[src/rtl/btn_pkg.sv]
// Shared types for the push-button front end: event kinds, hold states
// and small helpers used by the per-button logic.
package btn_pkg;

    typedef enum logic [1:0] {
        PRESS   = 2'd0,
        RELEASE = 2'd1,
        LONG    = 2'd2,
        REPEAT  = 2'd3
    } evt_kind_t;

    typedef enum logic [1:0] {
        IDLE = 2'd0,
        HELD = 2'd1,
        REPT = 2'd2
    } hold_state_t;

    function automatic int unsigned max2(input int unsigned a, input int unsigned b);
        return (a > b) ? a : b;
    endfunction

    // Edge events replace a stale pending event; periodic ones never do.
    function automatic logic evt_overwrites(input evt_kind_t k);
        return (k == PRESS) || (k == RELEASE);
    endfunction

endpackage

[src/rtl/btn_filter.sv]
// One button: 2-FF synchroniser followed by a stability counter.
// Level changes only after the synchronised input holds for DEB_CNT+1 cycles.
module btn_filter #(
    parameter int unsigned DEB_CNT = 100
) (
    input  logic clk,
    input  logic reset,
    input  logic pin_i,
    output logic level_o,
    output logic rise_o,
    output logic fall_o
);
    localparam int unsigned CW = (DEB_CNT > 0) ? $clog2(DEB_CNT + 1) : 1;
    localparam logic [CW-1:0] DEB_C = CW'(DEB_CNT);

    logic [1:0]    sync_q;
    logic          last_q, last_d;
    logic [CW-1:0] cnt_q, cnt_d;
    logic          level_q, level_d;
    logic          rise_q, fall_q;

    always_comb begin
        last_d  = last_q;
        cnt_d   = cnt_q;
        level_d = level_q;
        if (sync_q[1] != last_q) begin
            last_d = sync_q[1];
            cnt_d  = '0;
        end else if (last_q != level_q) begin
            if (cnt_q < DEB_C) cnt_d = cnt_q + 1'b1;
            else               level_d = last_q;
        end
    end

    always_ff @(posedge clk or posedge reset) begin
        if (reset) begin
            sync_q  <= '0;
            last_q  <= 1'b0;
            cnt_q   <= '0;
            level_q <= 1'b0;
            rise_q  <= 1'b0;
            fall_q  <= 1'b0;
        end else begin
            sync_q  <= {sync_q[0], pin_i};
            last_q  <= last_d;
            cnt_q   <= cnt_d;
            level_q <= level_d;
            // Strobes line up with the cycle the new level is first visible.
            rise_q  <= level_d & ~level_q;
            fall_q  <= ~level_d & level_q;
        end
    end

    assign level_o = level_q;
    assign rise_o  = rise_q;
    assign fall_o  = fall_q;

endmodule

[src/rtl/btn_event_ctrl.sv]
// N-button front end: debounce, per-button hold FSM with a one-deep pending
// slot, and a round-robin arbiter feeding a single valid/ready event stream.
module btn_event_ctrl
    import btn_pkg::*;
#(
    parameter int unsigned N        = 4,
    parameter int unsigned DEB_CNT  = 100,
    parameter int unsigned LONG_CNT = 50_000_000,
    parameter int unsigned REP_CNT  = 10_000_000,
    localparam int unsigned IW      = (N > 1) ? $clog2(N) : 1
) (
    input  logic          clk,
    input  logic          reset,
    input  logic [N-1:0]  btn_in,
    output logic [N-1:0]  btn_level,
    output logic          evt_valid,
    input  logic          evt_ready,
    output logic [IW-1:0] evt_id,
    output logic [1:0]    evt_kind,
    output logic          evt_drop
);
    localparam int unsigned HW        = $clog2(max2(LONG_CNT, REP_CNT) + 1);
    localparam logic [HW-1:0] LONG_M1 = HW'(LONG_CNT - 1);
    localparam logic [HW-1:0] REP_M1  = HW'((REP_CNT > 0) ? REP_CNT - 1 : 0);

    logic [N-1:0]            rise, fall;
    logic [N-1:0]            slot_vld;
    evt_kind_t [N-1:0]       slot_kind;
    logic [N-1:0]            drop_vec;
    logic [N-1:0]            grant;

    logic                    load_ok;
    logic                    gnt_any;
    logic [IW-1:0]           gnt_idx;

    logic                    vld_q;
    logic [IW-1:0]           id_q;
    evt_kind_t               kind_q;
    logic [IW-1:0]           ptr_q;

    for (genvar i = 0; i < N; i++) begin : g_btn
        hold_state_t   state_q;
        logic [HW-1:0] hold_q;
        logic          ev_vld;
        evt_kind_t     ev_kind;
        logic          slot_vld_q;
        evt_kind_t     slot_kind_q;
        logic          drop_q;

        btn_filter #(.DEB_CNT(DEB_CNT)) u_filt (
            .clk     (clk),
            .reset   (reset),
            .pin_i   (btn_in[i]),
            .level_o (btn_level[i]),
            .rise_o  (rise[i]),
            .fall_o  (fall[i])
        );

        // Release outranks LONG/REPEAT when both land in the same cycle.
        always_comb begin
            ev_vld  = 1'b0;
            ev_kind = PRESS;
            unique case (state_q)
                IDLE: ev_vld = rise[i];
                HELD: begin
                    if (fall[i]) begin
                        ev_vld  = 1'b1;
                        ev_kind = RELEASE;
                    end else if (hold_q == LONG_M1) begin
                        ev_vld  = 1'b1;
                        ev_kind = LONG;
                    end
                end
                REPT: begin
                    if (fall[i]) begin
                        ev_vld  = 1'b1;
                        ev_kind = RELEASE;
                    end else if (REP_CNT != 0 && hold_q == REP_M1) begin
                        ev_vld  = 1'b1;
                        ev_kind = REPEAT;
                    end
                end
                default: ;
            endcase
        end

        always_ff @(posedge clk or posedge reset) begin
            if (reset) begin
                state_q     <= IDLE;
                hold_q      <= '0;
                slot_vld_q  <= 1'b0;
                slot_kind_q <= PRESS;
                drop_q      <= 1'b0;
            end else begin
                drop_q <= 1'b0;
                unique case (state_q)
                    IDLE: if (rise[i]) begin
                        state_q <= HELD;
                        hold_q  <= '0;
                    end
                    HELD: begin
                        if (fall[i]) begin
                            state_q <= IDLE;
                        end else if (hold_q == LONG_M1) begin
                            state_q <= REPT;
                            hold_q  <= '0;
                        end else begin
                            hold_q  <= hold_q + 1'b1;
                        end
                    end
                    REPT: begin
                        if (fall[i])                 state_q <= IDLE;
                        else if (REP_CNT != 0) begin
                            if (hold_q == REP_M1)    hold_q  <= '0;
                            else                     hold_q  <= hold_q + 1'b1;
                        end
                    end
                    default: state_q <= IDLE;
                endcase

                if (ev_vld) begin
                    if (!slot_vld_q || grant[i]) begin
                        slot_vld_q  <= 1'b1;
                        slot_kind_q <= ev_kind;
                    end else begin
                        drop_q <= 1'b1;
                        if (evt_overwrites(ev_kind)) slot_kind_q <= ev_kind;
                    end
                end else if (grant[i]) begin
                    slot_vld_q <= 1'b0;
                end
            end
        end

        assign slot_vld[i]  = slot_vld_q;
        assign slot_kind[i] = slot_kind_q;
        assign drop_vec[i]  = drop_q;
    end

    assign load_ok = !vld_q || evt_ready;

    // Walk from the far end back to ptr so the nearest valid slot wins.
    always_comb begin
        logic [IW-1:0] idx;
        int s;
        gnt_any = 1'b0;
        gnt_idx = ptr_q;
        grant   = '0;
        idx     = '0;
        s       = 0;
        for (int k = N - 1; k >= 0; k--) begin
            s = int'(ptr_q) + k;
            if (s >= int'(N)) s = s - int'(N);
            idx = IW'(s);
            if (slot_vld[idx]) begin
                gnt_any = 1'b1;
                gnt_idx = idx;
            end
        end
        if (load_ok && gnt_any) grant[gnt_idx] = 1'b1;
    end

    always_ff @(posedge clk or posedge reset) begin
        if (reset) begin
            vld_q  <= 1'b0;
            id_q   <= '0;
            kind_q <= PRESS;
            ptr_q  <= '0;
        end else if (load_ok) begin
            vld_q <= gnt_any;
            if (gnt_any) begin
                id_q   <= gnt_idx;
                kind_q <= slot_kind[gnt_idx];
                ptr_q  <= (gnt_idx == IW'(N - 1)) ? '0 : gnt_idx + 1'b1;
            end
        end
    end

    assign evt_valid = vld_q;
    assign evt_id    = id_q;
    assign evt_kind  = kind_q;
    assign evt_drop  = |drop_vec;

endmodule

[config.mk]
export PLATFORM = asap7
export DESIGN_NAME = btn_event_ctrl
export DESIGN_NICKNAME = d
export VERILOG_FILES = /design/src/rtl/btn_pkg.sv /design/src/rtl/btn_filter.sv /design/src/rtl/btn_event_ctrl.sv
export SDC_FILE = /design/constraint.sdc
export NUM_CORES = 1
export LEC_CHECK = 0
export BUFFER_PORTS_ARGS = -buffer_cell BUFx4_ASAP7_75t_R
export CORE_MARGIN = 1
export CORE_UTILIZATION = 61
export CORNER = TC
export DETAILED_ROUTE_END_ITERATION = 8
export PLACE_DENSITY_LB_ADDON = 0.2
export SLEW_MARGIN = 20
export SYNTH_ARGS = -nofsm -noshare
export SYNTH_HDL_FRONTEND = slang
export SYNTH_HIERARCHICAL = 1
export SYNTH_MINIMUM_KEEP_SIZE = 0
export SYNTH_SLANG_ARGS = --single-unit
[constraint.sdc]
# times in ps, capacitances in fF
create_clock -name clk -period 780 [get_ports clk]
set_input_delay 0 -clock clk [delete_from_list [all_inputs] [get_ports clk]]
set_output_delay 0 -clock clk [all_outputs]
set_load 2 [all_outputs]
## After elaboration in Yosys (flattened, before gate mapping)

Index checks and enable logic that the tools add are counted.

| word-level totals | value |
|---|---|
| flip-flop bits (word level) | 187 |
| bits of input ports | 7 |
| word-level logic and storage cells | 375 |

| operators by class | value |
|---|---|
| add/subtract/negate cells | 16 |
| $lt $le $gt $ge | 14 |
| equal/unequal tests | 53 |
| multiplexer cells | 162 |
| bitwise operators | 16 |
| reductions and logical operators | 66 |

Operators with widths:

| cell | number |
|---|---|
| $mux 26 | 20 |
| $pmux 26 s3 | 4 |
| $add 26x1->26 const B | 4 |
| $eq 26x24->1 const B | 4 |
| $eq 26x26->1 const B | 4 |
| $mux 2 | 50 |
| $mux 7 | 12 |
| $mux 1 | 57 |
| $reduce_bool 2->1 | 16 |
| $add 7x1->7 const B | 4 |
| $lt 7x7->1 const B | 4 |
| $reduce_and 2->1 | 13 |
| $ne 2x1->1 const B | 12 |
| $pmux 2 s3 | 4 |
| $eq 2x1->1 const B | 8 |
| $logic_not 2->1 | 8 |
| $ne 2x2->1 const B | 8 |
| $pmux 2 s2 | 4 |
| $reduce_and 4->1 | 4 |
| $lt 2x3->1 const B | 5 |
| $ne 3x2->1 const B | 4 |
| $pmux 1 s3 | 4 |
| $reduce_and 3->1 | 4 |
| $reduce_bool 3->1 | 4 |
| other kinds (19) | 66 |

## Depth between registers and ports, before layout

Gate-level depths: netlist of the first run.

| depth | value |
|---|---|
| depth after elaboration | 17 |
| gate-level depth with buffers | 10 |

## By module

Netlist of the first run, hierarchy kept.

By module, submodules not included:

| module | times used | cells each | area each (µm²) | sequential area each (µm²) |
|---|---|---|---|---|
| btn_event_ctrl | 1 | 758 | 111.697 | 51.176 |
| btn_filter | 4 | 73 | 10.614 | 4.928 |

## Worst setup path after synthesis of the first run

OpenSTA, ideal clock, no wires.

| timing | value |
|---|---|
| path type | register -> register |
| start | register g_btn[0].hold_q[3] |
| end | register g_btn[0].hold_q[24] |
| setup time | 18.8 ps |
| arrival time | 404.6 ps |
| required time | 761.2 ps |
| path slack | 356.7 ps |
| cell stages (with the launch flop) | 9 |
| buffers on the path | 1 |
| clock period less this slack | 423.3 ps |
| cells stage by stage | DFFASRHQNx1 -> OR3x1 -> OR5x1 -> OR4x1 -> OR5x1 -> BUFx3 -> OR4x1 -> XOR2x2 -> AND2x2 |

| on the way | value |
|---|---|
| word-level cells in the longest chain between the ends | 4 |
| elaborated cells between the ends (all ways) | 8 |
| those cells by class | 1 x add/sub; 2 x eq/ne; 5 x mux |

Ends and longest elaborated chain:

| item | RTL line | RTL |
|---|---|---|
| from (decl) | btn_event_ctrl.sv:43 | `logic [HW-1:0] hold_q;` |
| from (signal assigned) | btn_event_ctrl.sv:108 | `hold_q <= hold_q + 1'b1;` |
| from (signal assigned) | btn_event_ctrl.sv:115 | `else hold_q <= hold_q + 1'b1;` |
| $add 26x1->26, or another cell as far along | btn_event_ctrl.sv:108, btn_event_ctrl.sv:115 |  |
| $mux 26, on equally long branches | btn_event_ctrl.sv:114, btn_event_ctrl.sv:104 |  |
| $mux 26, on equally long branches | btn_event_ctrl.sv:112, btn_event_ctrl.sv:102 |  |
| $pmux 26 s3 * | btn_event_ctrl.sv:96 | `unique case (state_q)` |

Mark *: on every way between the ends. The rest lies on a longest branch, timed or not. The select of a mux whose other input is x is not followed.
A chain may end at the register's enable or synchronous reset.

## Final worst setup path of the first run

| timing | value |
|---|---|
| start | register g_btn[0].hold_q[3] |
| end | register g_btn[0].hold_q[22] |

The elaborated chain is that of the path after synthesis.

==> impl_results.md, run 1 <==
* Status: finished, final reports clean
* Unrepaired setup endpoints after global routing: false
* Endpoint of the worst register-to-register path: g_btn[0].hold_q[22]
* Flip-flop and latch count after synthesis at ~190
* GPL Wtd Cong at roughly 0.55
* Number of setup buffers added after CTS at 0
* Dominant synthesized flop cell: DFFASRHQNx1_ASAP7_75t_R
* Fraction of layout instances using a drive strength above 1 at 29.1%
* Number of fill cells in the layout at 1285
* Ratio of total power to cell area at 2940 nW/um2
* Via count at 10400
* Area added between synthesis and finish at 12.9%
* MaxCap Viol Count at 0
* Setup crit end kind: flip-flop
* Setup violations, final at 0
* Power Total at approximately 0.5 mW
* Min-delay worst type: primary input to flip-flop
* Final setup margin at 314 ps
* Total routed wirelength at 2.41 mm
* Ys Warns at 36
* Post-cts hold buffer count at 29
* Leakage power of the design at 132 nW
* Library cells used by synthesis at 39
* Placeable core region at 248 um2
* Biggest fanout along the worst timing path at 12
* Floorplan die height at 17.9 um
* Final worst-path cycle share at 59.7%
* Total global routing track utilization at 9.21%
* Worst-Skew Late Latency at 91 ps
* Die Area at roughly 320 um2
* VDD IR max at 2.60 mV
* Worst relative slew slack at 27.0%
* Data arrival time at the worst-slack endpoint at 531 ps
* Port Buffers at 16
* Row Count at 58
* CP startpoint: g_btn[0].hold_q[3]
* Cell area after synthesis at 154 um2
* Vias in the first global route at 9167
* Max H-tree Level at 4
* Avg Vias per Cell at 7.37
* Worst path required time at approximately 840 ps
* Minimum clock period after layout at 466 ps
* Aggregate negative setup slack at 0 ps
* First-pass GRT wire length at 4.10 mm
* Clock transition time at the flip-flop clock pins of the worst setup and hold paths at 19 ps
* Count of antenna-violating nets left after detailed routing at 0
* Final slew viol count at 0
* Horiz. Die Dim at ~18 um
* Type of element launching the critical path: flip-flop
* Capturing element of the worst setup path: g_btn[0].hold_q[22]
* Diode count at 0
* Worst Max-Slew Pin Slew at 234 ps
* Clock tree from TritonCTS: built
* First-pass DRT Iterations at 4
* Max Buffers Root-to-Sink at 2
* Placed wire-length estimate at about 1.7 mm
* Hold Violations, Final at 0
* Worst Hold Launch: btn_in[3]
* Post-Place Setup Slack at 327 ps
* Asr flop ratio synth at 100%
* Setup Crit Path Kind: flip-flop to flip-flop
* Post-Synthesis Cells at 1050
* Largest clock skew in the final design at 11.6 ps
* Register-to-Register Setup Slack at about 310 ps
* Reg-to-Reg Start: g_btn[0].hold_q[3]
* Post-detailed-route DRC marker count at 0
* Residual overflow from global routing at 0
* Number of cells after detailed placement at approximately 1300
* Wirelength per Cell at 1.72 um
* Post-layout nets at 1283
* Syn avg cell area at 0.147 um2
* Number of violations reported at the end of detailed-routing iteration 0 at roughly 300
* CTS Buf Count at 17
* Starting Density at 62.2%
* Cell depth of the worst flop-to-flop path at 7
* Clock root cell: BUFx4_ASAP7_75t_R
* Number of placed I/O pins at 17
* Sequential cell area fraction in the yosys report at a little under half
* Pin count of the biggest net entering global routing at 89
* Non-filler cells in the finished layout at between 1000 and 1500
* Num Clock Sinks at about 190
* Post-cts resize count at 0
* Achievable frequency at 2.15 GHz
cell usage after synthesis, types with 34 or more instances:
| master | count | area share, % |
|---|---|---|
| INVx1_ASAP7_75t_R | 112 | 3.2 |
| AO21x1_ASAP7_75t_R | 41 | 2.3 |
| OR2x2_ASAP7_75t_R | 39 | 2.2 |
| AND3x1_ASAP7_75t_R | 77 | 4.4 |
| OA211x2_ASAP7_75t_R | 45 | 3.4 |
| OR4x1_ASAP7_75t_R | 38 | 2.5 |
| NAND2x1_ASAP7_75t_R | 44 | 2.5 |
| DFFASRHQNx1_ASAP7_75t_R | 187 | 46 |
| OAI21x1_ASAP7_75t_R | 41 | 3.1 |
| AND2x2_ASAP7_75t_R | 99 | 5.6 |
| OA21x2_ASAP7_75t_R | 34 | 2.3 |
| OR3x1_ASAP7_75t_R | 57 | 3.2 |
worst min-delay path by stage:
stage / to / depth (start not counted) / slack, ps
after CTS: g_btn[2].u_filt/sync_q[0] / 6 / 2
after floorplan: g_btn[0].u_filt/sync_q[0] / 0 / -10
after global placement: g_btn[1].u_filt/sync_q[0] / 1 / 12
final: g_btn[3].u_filt/sync_q[0] / 6 / 6
after global routing: g_btn[3].u_filt/sync_q[0] / 6 / 2
after detailed placement: g_btn[2].u_filt/sync_q[0] / 1 / 13
critical path: stages, from the launching register on:
cell and delay, ps:
DFFASRHQNx1_ASAP7_75t_R 79, OR3x1_ASAP7_75t_R 46, OR5x1_ASAP7_75t_R 60, OR4x1_ASAP7_75t_R 53, OR5x1_ASAP7_75t_R 85, OR4x1_ASAP7_75t_R 61, XOR2x2_ASAP7_75t_R 40, AND2x2_ASAP7_75t_R 19
metal layers:
metal	wire [um]	vias up	global-route usage, %
M7	0	-	0
M6	0	0	0
M5	20	0	1.32
M4	188	22	1.86
M3	1250	513	18.7
M2	958	5876	23.3
M1	-	3945	-
state kept, by name (all words and copies together), names as in the netlist:
name,count
g_btn.slot_kind_q,8
g_btn.u_filt/last_q,4
g_btn.u_filt/cnt_q,28
g_btn.u_filt/sync_q,8
ptr_q,2
g_btn.drop_q,4
evt_id,2
g_btn.u_filt/level_o,4
g_btn.hold_q,104
g_btn.slot_vld_q,4
evt_valid,1
evt_kind,2
g_btn.u_filt/rise_o,4
g_btn.state_q,8
g_btn.u_filt/fall_o,4
kinds of logic (layout without fill, tap and decap cells):
group,count (synthesis),after routing,share of synthesized area (%)
and+or+nand+nor,447,447,27.5
other,5,187,0.142
DFF,187,187,46.0
buffers and inverters,140,197,4.47
AOI/OAI and AO/OA,226,226,17.2
xor gates and xnor gates,45,45,4.68
power breakdown:
part	leakage (nW)	total, mW	internal, mW	switching [mW]
combinational	97.5	0.0908	0.0399	0.0508
sequential	27.3	0.188	0.177	0.0114
clock	7.67	0.233	0.119	0.113
total	132	0.512	0.336	0.176
per-stage QoR:
step | util (%) | hold slack [ps] | area, um2
6_report | 70.2 | 6.43 | 174
5_1_grt | 70.2 | 1.75 | 174
4_1_cts | 70.1 | 2.44 | 174
3_5_place_dp | 66.8 | 12.5 | 165
3_3_place_gp | 66.8 | 12.5 | 165
2_1_floorplan | - | -10.4 | 162
layout by cell type (no fill, tap or decap), types with 38 or more instances in the layout:
cell type                instances
OR3x1_ASAP7_75t_R               57
TIEHIx1_ASAP7_75t_R            187
AND2x2_ASAP7_75t_R              99
NAND2x1_ASAP7_75t_R             44
DFFASRHQNx1_ASAP7_75t_R        187
OR4x1_ASAP7_75t_R               38
OA211x2_ASAP7_75t_R             45
AND3x1_ASAP7_75t_R              77
OR2x2_ASAP7_75t_R               39
AO21x1_ASAP7_75t_R              41
INVx1_ASAP7_75t_R              111
OAI21x1_ASAP7_75t_R             41
cell type report:
class                      count  area (um2)  share of cell area (%)
clock buffer                  21        4.16                    2.39
clock inverter                11        2.03                    1.16
inverter                     116        5.18                    2.97
multi-input combinational    718        76.2                    43.8
sequential                   187        70.9                    40.7
tap                          116        3.38                    1.94
tie                          187        8.18                    4.70
timing repair buffer          49        4.05                    2.33
Note: power is estimated with default switching activity, not from simulation.
==> run 2: changes to the inputs <==
--- a/config.mk
+++ b/config.mk
@@ -7,7 +7,7 @@
 export LEC_CHECK = 0
 export BUFFER_PORTS_ARGS = -buffer_cell BUFx4_ASAP7_75t_R
 export CORE_MARGIN = 1
-export CORE_UTILIZATION = 61
+export CORE_UTILIZATION = 57
 export CORNER = TC
 export DETAILED_ROUTE_END_ITERATION = 8
 export PLACE_DENSITY_LB_ADDON = 0.2
==> constraint.sdc (replaced) <==
# times in ps, capacitances in fF
create_clock -name clk -period 420 [get_ports clk]
set_input_delay 0 -clock clk [delete_from_list [all_inputs] [get_ports clk]]
set_output_delay 0 -clock clk [all_outputs]
set_load 2 [all_outputs]
==> run 2 against run 1 <==
Critical path depth stayed put. Non-clock buffer count increased by 10. Combinational power is 85% higher. Register-to-register slack worse by 300 ps. Largest power group unchanged. Critical path type unchanged. Sequential power is 87% higher. Cell count rose by 1.0%. Critical endpoint unchanged. Maximum frequency increased by 14%. Global-route usage fell by 0.29 points. Design area is 0.21% higher. Via count shrank 0.95%. Largest cell class unchanged. Clock power increased by 79%. Sequential cell count is the same.
==> impl_results.md, run 2 (synthesis gave the netlist of run 1 again) <==
* Worst-case hold path end point: g_btn[2].u_filt/sync_q[0] (was g_btn[3].u_filt/sync_q[0])
* Status: finished, final reports clean (unchanged)
* Achievable frequency at 2.46 GHz (was 2.15 GHz)
* CP max stage delay at 68 ps (was 85 ps)
* Largest clock skew in the final design at 7.73 ps (was 11.6 ps)
* Starting Density at 58.0% (was 62.2%)
* Aggregate negative setup slack at 0 ps (unchanged)
* Final setup margin at 13.2 ps (was 314 ps)
* Die Area at 340 um2 (was 320 um2)
* Top library cells by usage in the layout, fill and taps aside: DFFASRHQNx1_ASAP7_75t_R, TIEHIx1_ASAP7_75t_R, INVx1_ASAP7_75t_R (unchanged)
* Worst path required time at 487 ps (was 845 ps)
* Fraction of layout instances using a drive strength above 1 at 29.7% (was 29.1%)
* Post-Place Setup Slack at 4.97 ps (was 327 ps)
* Setup Crit Path Kind: flip-flop to flip-flop (unchanged)
* Port Buffers at 16 (unchanged)
* Top cell by count, worst path: OR4x1_ASAP7_75t_R
* MaxCap Viol Count at 0 (unchanged)
* Post-detailed-route DRC marker count at 0 (unchanged)
* Clock root cell: BUFx4_ASAP7_75t_R (unchanged)
* Sum of routed wire segments on M2 at 1.01 mm (was 958 um)
* Total internal power at 0.617 mW (was 0.336 mW)
* Placeable core region at 266 um2 (was 248 um2)
* Worst-Skew Late Latency at 88 ps (was 91 ps)
* Worst Hold Launch: btn_in[2] (was btn_in[3])
* Cell depth of the worst flop-to-flop path at 7 (unchanged)
* Floorplan die height at 18.4 um (was 17.9 um)
* Max H-tree Level at 4 (unchanged)
* Hold Violations, Final at 0 (unchanged)
* Fraction of power consumed by the clock network at 44.6% (was 45.4%)
* Number of setup buffers added after CTS at 0 (unchanged)
* Post-layout nets at 1293 (was 1283)
* Type of element launching the critical path: flip-flop (unchanged)
* Final slew viol count at 0 (unchanged)
* Seq. cell area at 70.9 um2 (unchanged)
* Power share of the combinational group at 18.0% (was 17.7%)
* Amount of wire on M3 after detailed routing at 1.27 mm (was 1.25 mm)
* Number of fill cells in the layout at 1422 (was 1285)
* Cells traversed along the worst timing path: OR3x1 -> OR5x1 -> OR4x1 -> OR5x2 -> OR4x1 -> XOR2x2 -> AND2x2 (was OR3x1 -> OR5x1 -> OR4x1 -> OR5x1 -> OR4x1 -> XOR2x2 -> AND2x2)
* Area added between synthesis and finish at 13.1% (was 12.9%)
* Num Clock Sinks at 187 (unchanged)
* Unrepaired setup endpoints after global routing: false (unchanged)
* Biggest fanout along the worst timing path at 10 (was 12)
* Reg-to-Reg Start: g_btn[0].hold_q[4] (was g_btn[0].hold_q[3])
* Number of placed I/O pins at 17 (unchanged)
* Pin count of the biggest net entering global routing at 81 (was 89)
* First-pass GRT wire length at 4.20 mm (was 4.10 mm)
* Count of antenna-violating nets left after detailed routing at 0 (unchanged)
* Switch Pwr at 0.319 mW (was 0.176 mW)
* Setup violations, final at 0 (unchanged)
* Cells on Worst Hold Path at 6 (unchanged)
* Vias in the first global route at 9340 (was 9167)
* First-pass DRT Iterations at 4 (unchanged)
* Number of flip-flops in the largest register at 104 (unchanged)
* Max Buffers Root-to-Sink at 2 (unchanged)
* Net switching share of the total power at 34.1% (was 34.3%)
* Total routed wirelength at 2.48 mm (was 2.41 mm)
* Worst relative slew slack at 38.8% (was 27.0%)
* Worst Max-Slew Pin Slew at 196 ps (was 234 ps)
* Footprint of the multi-input gates at 76.2 um2 (about the same)
* Register-to-Register Setup Slack at 13 ps (was 314 ps)
* VDD IR max at 4.35 mV (was 2.60 mV)
* Slowest cell on crit path: DFFASRHQNx1_ASAP7_75t_R (was OR5x1_ASAP7_75t_R)
* Via count at 10300 (was 10400)
* Setup crit end kind: flip-flop (unchanged)
* Largest registers ranked by flip-flop count: g_btn.hold_q x104, g_btn.u_filt/cnt_q x28 (unchanged)
* Clock tree from TritonCTS: built (unchanged)
* Register share of total power at 37.5% (was 36.8%)
* Number of violations reported at the end of detailed-routing iteration 0 at 320 (was 299)
* Wire length on M4 at 177 um (was 188 um)
* Diode count at 0 (unchanged)
* Clock transition time at the flip-flop clock pins of the worst setup and hold paths at 20 ps (was 19 ps)
* Leakage power of the design at 135 nW (was 132 nW)
* Ratio of total power to cell area at 5370 nW/um2 (was 2940 nW/um2)
* Residual overflow from global routing at 0 (unchanged)
* GPL Wtd Cong at 0.566 (was 0.555)
* Avg Vias per Cell at 7.23 (was 7.37)
* Row Count at 60 (was 58)
* Final worst-path cycle share at 96.9% (was 59.7%)
* Data arrival time at the worst-slack endpoint at 474 ps (was 531 ps)
* Total global routing track utilization at 8.92% (was 9.21%)
* Minimum clock period after layout at 407 ps (was 466 ps)
* Wirelength per Cell at 1.75 um (was 1.72 um)
* Min-delay worst type: primary input to flip-flop (unchanged)
* Horiz. Die Dim at 18.4 um (was 17.9 um)
* CTS Buf Count at 17 (unchanged)
* Endpoint of the worst register-to-register path: g_btn[0].hold_q[22] (unchanged)
* Register with the highest flop count: g_btn.hold_q (unchanged)
* Placed wire-length estimate at 1.74 mm (was 1.66 mm)
## run 2: changes by cell type in the layout (fill, tap and decap cells not counted), sizes merged
cell and change:
CKINVDC -2, BUF +11, INV +1
## run 2: cell type report
class                           instances  area share [%]
Clock buffer                           22            2.37
Tie cell                              187            4.69
Clock inverter                         10           0.786
Inverter                              116            2.97
Sequential cell                       187            40.7
Timing Repair Buffer                   59            2.85
Multi-Input combinational cell        718            43.7
Tap cell                              120            2.01
## run 2: metrics by stage
stage / cell area (um2) / std cells / util (%) / hold WS, ps / power [mW]
after floorplan: 162 / 1232 / - / -10.4 / 0.498
after global placement: 167 / 1358 / 62.7 / 12.6 / 0.520
after detailed placement: 167 / 1358 / 62.7 / 12.6 / 0.521
after CTS: 174 / 1419 / 65.6 / 1.42 / 0.940
after global routing: 174 / 1419 / 65.6 / 0.843 / 0.966
final: 174 / 1419 / 65.6 / 5.35 / 0.936
## run 2: worst max path at each step
stage / start / end / slack [ps]
CTS: g_btn[0].hold_q[4] / g_btn[0].hold_q[22] / 5
detailed placement: g_btn[0].hold_q[4] / g_btn[0].hold_q[22] / 5
global route: g_btn[0].hold_q[4] / g_btn[0].hold_q[22] / 2
floorplan: g_btn[0].hold_q[3] / g_btn[0].hold_q[24] / 5
finish: g_btn[0].hold_q[4] / g_btn[0].hold_q[22] / 13
global placement: g_btn[0].hold_q[4] / g_btn[0].hold_q[22] / 11
## run 2: power by group through the flow
| stage | logic (mW) | clock network (mW) | registers [mW] |
|---|---|---|---|
| 6_report | 0.168 | 0.417 | 0.351 |
| 5_1_grt | 0.178 | 0.436 | 0.352 |
| 4_1_cts | 0.168 | 0.421 | 0.351 |
| 3_5_place_dp | 0.162 | 0 | 0.359 |
| 3_3_place_gp | 0.161 | 0 | 0.359 |
| 2_1_floorplan | 0.146 | 0 | 0.351 |
## run 2: repair_timing
| item | 4_1_cts | 5_1_grt |
|---|---|---|
| gates resized for setup | 1 | 0 |
| endpoints found under the hold margin | 141 | 0 |
| hold buffers | 29 | 0 |
| pin swaps | 0 | 2 |
| endpoints found under the setup margin | 1 | 2 |
## run 2: critical path, delay by kind of cell (launching register included)
kind,cells,cell delay (ps)
XOR/XNOR,1,39
flip-flops,1,68
AND/OR/NAND/NOR,6,278
## run 2: metal layers
layer | global-route usage [%] | vias up | part of all wire (%)
M2 | 22.4 | 5833 | 41
M5 | 1.19 | 0 | 0.69
M6 | 0 | 0 | 0
M4 | 2.09 | 18 | 7.1
M3 | 18.1 | 442 | 51
M7 | 0 | - | 0
M1 | - | 3965 | -
==> run 3: changes to the inputs <==
--- a/config.mk
+++ b/config.mk
@@ -5,9 +5,10 @@
 export SDC_FILE = /design/constraint.sdc
 export NUM_CORES = 1
 export LEC_CHECK = 0
+export ABC_AREA = 1
 export BUFFER_PORTS_ARGS = -buffer_cell BUFx4_ASAP7_75t_R
 export CORE_MARGIN = 1
-export CORE_UTILIZATION = 57
+export CORE_UTILIZATION = 58
 export CORNER = TC
 export DETAILED_ROUTE_END_ITERATION = 8
 export PLACE_DENSITY_LB_ADDON = 0.2
==> constraint.sdc (replaced) <==
# times in ps, capacitances in fF
create_clock -name clk -period 420 [get_ports clk]
set_input_delay 42 -clock clk [delete_from_list [all_inputs] [get_ports clk]]
set_output_delay 42 -clock clk [all_outputs]
set_load 2 [all_outputs]
==> run 3 against run 2 <==
Non-clock buffer count down 10. Maximum frequency up 8.0%. Area after synthesis rose by 16%. Sequential cell count unchanged. Sequential power grew 7.1%. First-iteration DRC count is 37% lower. Hold slack improved by 1.9 ps. Largest cell class unchanged. Critical path type unchanged. Die area is 13% higher. Power increased by 34%. Cell count increased by 20%. Design area is 13% higher. Critical path depth increased by 4.
==> impl_results.md, run 3 <==
* GPL Wtd Cong at 0.562 (was 0.566)
* Clock tree from TritonCTS: built (unchanged)
* Endpoint of the worst register-to-register path: g_btn[0].hold_q[5] (was g_btn[0].hold_q[22])
* Post-detailed-route DRC marker count at 0 (unchanged)
* Hold Violations, Final at 0 (unchanged)
* Placed cell area at 190 um2 (was 167 um2)
* Syn avg cell area at 0.133 um2 (was 0.147 um2)
* Placed wire-length estimate at 2.16 mm (was 1.74 mm)
* Ratio of total power to cell area at 6380 nW/um2 (was 5370 nW/um2)
* Count of antenna-violating nets left after detailed routing at 0 (unchanged)
* Avg Vias per Cell at 6.78 (was 7.23)
* Commonest non-fill, non-tap cell in the layout: INVx1_ASAP7_75t_R
* Total global routing track utilization at 9.25% (was 8.92%)
* Dominant synthesized flop cell: DFFASRHQNx1_ASAP7_75t_R (unchanged)
* Library cells used by synthesis at 38 (was 39)
* Port Buffers at 16 (unchanged)
* Num Clock Sinks at 187 (unchanged)
* Vias in the first global route at 10500 (was 9340)
* Via count at 11600 (was 10300)
* Slowest cell on crit path: DFFASRHQNx1_ASAP7_75t_R (unchanged)
* Final setup margin at 43.3 ps (was 13.2 ps)
* Area added between synthesis and finish at 10.1% (was 13.1%)
* Number of setup buffers added after CTS at 0 (unchanged)
* Ys Warns at 36 (unchanged)
* Fraction of layout instances using a drive strength above 1 at 14.9% (was 29.7%)
* Horiz. Die Dim at 19.6 um (was 18.4 um)
* Worst-Skew Late Latency at 93 ps (was 88 ps)
* Top cells by instance count after synthesis: INVx1_ASAP7_75t_R, DFFASRHQNx1_ASAP7_75t_R, NOR2x1_ASAP7_75t_R, NAND2x1_ASAP7_75t_R, AND3x1_ASAP7_75t_R (was DFFASRHQNx1_ASAP7_75t_R, INVx1_ASAP7_75t_R, AND2x2_ASAP7_75t_R, AND3x1_ASAP7_75t_R, OR3x1_ASAP7_75t_R)
* Register with the highest flop count: g_btn.hold_q (unchanged)
* Worst path required time at 491 ps (was 487 ps)
* Synthesized-area fraction occupied by ao, oa, aoi and oai cells at 14.9% (was 17.2%)
* Hold slack at 7.28 ps (was 5.35 ps)
* Number of flip-flops in the largest register at 104 (unchanged)
* Final worst-path cycle share at 89.7% (was 96.9%)
* Worst-case hold path end point: evt_valid (was g_btn[2].u_filt/sync_q[0])
* Clock root cell: BUFx4_ASAP7_75t_R (unchanged)
* Die Area at 383 um2 (was 340 um2)
* Data arrival time at the worst-slack endpoint at 447 ps (was 474 ps)
* Minimum clock period after layout at 377 ps (was 407 ps)
* Residual overflow from global routing at 0 (unchanged)
* Unrepaired setup endpoints after global routing: false (unchanged)
* Post-Synthesis Cells at 1349 (was 1050)
* Number of placed I/O pins at 17 (unchanged)
* Most instantiated library cell after synthesis: INVx1_ASAP7_75t_R (was DFFASRHQNx1_ASAP7_75t_R)
* Yosys top cell area share at 39.6% (was 46.0%)
* Amount of wire on M3 after detailed routing at 1.47 mm (was 1.27 mm)
* DR top layer: M5 (unchanged)
* Largest clock skew in the final design at 10.9 ps (was 7.73 ps)
* First-pass DRT Iterations at 4 (unchanged)
* Sum of routed wire segments on M2 at 1.15 mm (was 1.01 mm)
* Biggest fanout along the worst timing path at 14 (was 10)
* Cells traversed along the worst timing path: NOR2x1 -> NAND2x1 -> NOR3x1 -> NAND3x1 -> NAND2x1 -> NAND2x1 -> INVx1 -> NAND2x1 -> BUFx3 -> OA21x2 -> OA21x2 (was OR3x1 -> OR5x1 -> OR4x1 -> OR5x2 -> OR4x1 -> XOR2x2 -> AND2x2)
* Starting Density at 59.2% (was 58.0%)
* Floorplan die height at 19.6 um (was 18.4 um)
* Status: finished, final reports clean (unchanged)
* Count of buffering cells on the critical path with inverters included at 2 (was 0)
* Type of element launching the critical path: flip-flop (unchanged)
* Reg-to-Reg Start: g_btn[0].hold_q[0] (was g_btn[0].hold_q[4])
* First-pass GRT wire length at 4.78 mm (was 4.20 mm)
* Row Count at 64 (was 60)
* Post-layout nets at 1575 (was 1293)
* Cell depth of the worst flop-to-flop path at 11 (was 7)
* Adder-cell area share of the yosys netlist at 0% (unchanged)
* Clock transition time at the flip-flop clock pins of the worst setup and hold paths at 18 ps (was 20 ps)
* Diode count at 0 (unchanged)
* Top library cells by usage in the layout, fill and taps aside: INVx1_ASAP7_75t_R, DFFASRHQNx1_ASAP7_75t_R, TIEHIx1_ASAP7_75t_R (was DFFASRHQNx1_ASAP7_75t_R, TIEHIx1_ASAP7_75t_R, INVx1_ASAP7_75t_R)
* Max H-tree Level at 4 (unchanged)
* Setup Crit Path Kind: flip-flop to flip-flop (unchanged)
* Number of fill cells in the layout at 1651 (was 1422)
* Placeable core region at 302 um2 (was 266 um2)
* Largest registers ranked by flip-flop count: g_btn.hold_q x104, g_btn.u_filt/cnt_q x28 (unchanged)
* VDD IR max at 4.50 mV (was 4.35 mV)
* Worst Max-Slew Pin Slew at 220 ps (was 196 ps)
* Worst relative slew slack at 31.4% (was 38.8%)
* XOR/XNOR Fraction of Synth Area at 4.22% (was 4.68%)
* Leading area contributor after synthesis: DFFASRHQNx1_ASAP7_75t_R (unchanged)
* Min-delay worst type: primary input to flip-flop (unchanged)
* Cell area after synthesis at 179 um2 (was 154 um2)
* Number of cells on the critical path at 11 (was 7)
* Register-to-Register Setup Slack at 43 ps (was 13 ps)
* Leakage power of the design at 142 nW (was 135 nW)
* Flip-flop and latch count after synthesis at 187 (unchanged)
* Simple-Gate Fraction of Synth Area at 32.8% (was 27.5%)
* Area contributors post-synth: DFFASRHQNx1_ASAP7_75t_R, NOR2x1_ASAP7_75t_R, NAND2x1_ASAP7_75t_R (was DFFASRHQNx1_ASAP7_75t_R, AND2x2_ASAP7_75t_R, AND3x1_ASAP7_75t_R)
* CTS Buf Count at 17 (unchanged)
* Top cell by count, worst path: NAND2x1_ASAP7_75t_R (was OR4x1_ASAP7_75t_R)
* Post-Place Setup Slack at 45.9 ps (was 4.97 ps)
* Final slew viol count at 0 (unchanged)
* Wirelength per Cell at 1.65 um (was 1.75 um)
* Setup crit end kind: flip-flop (unchanged)
* Number of violations reported at the end of detailed-routing iteration 0 at 201 (was 320)
* Asr flop ratio synth at 100% (unchanged)
* Max Buffers Root-to-Sink at 2 (unchanged)
* Cells on Worst Hold Path at 4 (was 6)
* Total routed wirelength at 2.82 mm (was 2.48 mm)
* Aggregate negative setup slack at 0 ps (unchanged)
* CP max stage delay at 76 ps (was 68 ps)
* Sequential cell area fraction in the yosys report at 39.6% (was 46.0%)
* Wire length on M4 at 172 um (was 177 um)
* Kind of cell adding the most delay to the critical path: simple AND/OR/NAND/NOR gates (unchanged)
* Worst Hold Launch: evt_ready (was btn_in[2])
* MaxCap Viol Count at 0 (unchanged)
* Pin count of the biggest net entering global routing at 67 (was 81)
* Achievable frequency at 2.65 GHz (was 2.46 GHz)
* Summed area of non-filler cells in the final layout at 197 um2 (was 174 um2)
* Setup violations, final at 0 (unchanged)
* Dominant combinational cell family by area after synthesis: simple AND/OR/NAND/NOR gates (unchanged)
## run 3: where the power goes
group          leakage (nW)  switching, mW  internal [mW]
Combinational           107          0.299          0.145
Clock                  7.74          0.204          0.233
Sequential             27.3         0.0319          0.344
## run 3: how the worst max path moves through the flow
stage / start / slack, ps / end
floorplan: reset / 14 / evt_id[0]
global placement: ptr_q[0] / 50 / g_btn[3].slot_vld_q
detailed placement: ptr_q[0] / 46 / g_btn[3].slot_kind_q[0]
CTS: g_btn[0].hold_q[0] / 45 / g_btn[0].hold_q[5]
global route: g_btn[0].hold_q[0] / 29 / g_btn[0].hold_q[5]
finish: g_btn[0].hold_q[0] / 43 / g_btn[0].hold_q[5]
## run 3: area by class of cell
cell class	count	area, um2	area share, %
Tie cell	187	8.18	4.15
Multi-Input combinational cell	886	93.0	47.2
Timing Repair Buffer	49	4.42	2.24
Sequential cell	187	70.9	36.0
Tap cell	128	3.73	1.89
Clock buffer	24	4.55	2.31
Clock inverter	8	1.49	0.755
Inverter	240	10.8	5.49
## run 3: through the flow
| stage | instances | power (mW) | util [%] |
|---|---|---|---|
| after floorplan | 1531 | 0.793 | - |
| after CTS | 1708 | 1.26 | 65.2 |
| after detailed placement | 1662 | 0.827 | 62.8 |
| after global routing | 1709 | 1.30 | 65.2 |
| final | 1709 | 1.26 | 65.2 |
| after global placement | 1662 | 0.823 | 62.8 |
## run 3: what timing repair did
action | CTS | global route
hold buffers | 14 | 1
gates resized for setup | 0 | 0
endpoints found under the hold margin | 73 | 5
## run 3: cell families (layout without fill, tap and decap cells)
| group | count (synthesis) | count (layout) |
|---|---|---|
| AO/OA/AOI/OAI | 235 | 235 |
| AND/OR/NAND/NOR | 604 | 604 |
| other | 5 | 187 |
| buffers and inverters | 271 | 321 |
| XOR/XNOR | 47 | 47 |
| flip-flops | 187 | 187 |
## run 3: worst min-delay path, cell delays in order
cell and delay (ps):
BUFx2_ASAP7_75t_R 13, BUFx4_ASAP7_75t_R 21, INVx1_ASAP7_75t_R 10, AO21x1_ASAP7_75t_R 21
## run 3: routing by layer
metal  global-route usage (%)  vias to the layer above
M2                       22.5                     6560
M6                          0                        0
M3                       19.2                      418
M5                       1.56                        0
M7                          0                        -
M4                       1.93                       38
M1                          -                     4569
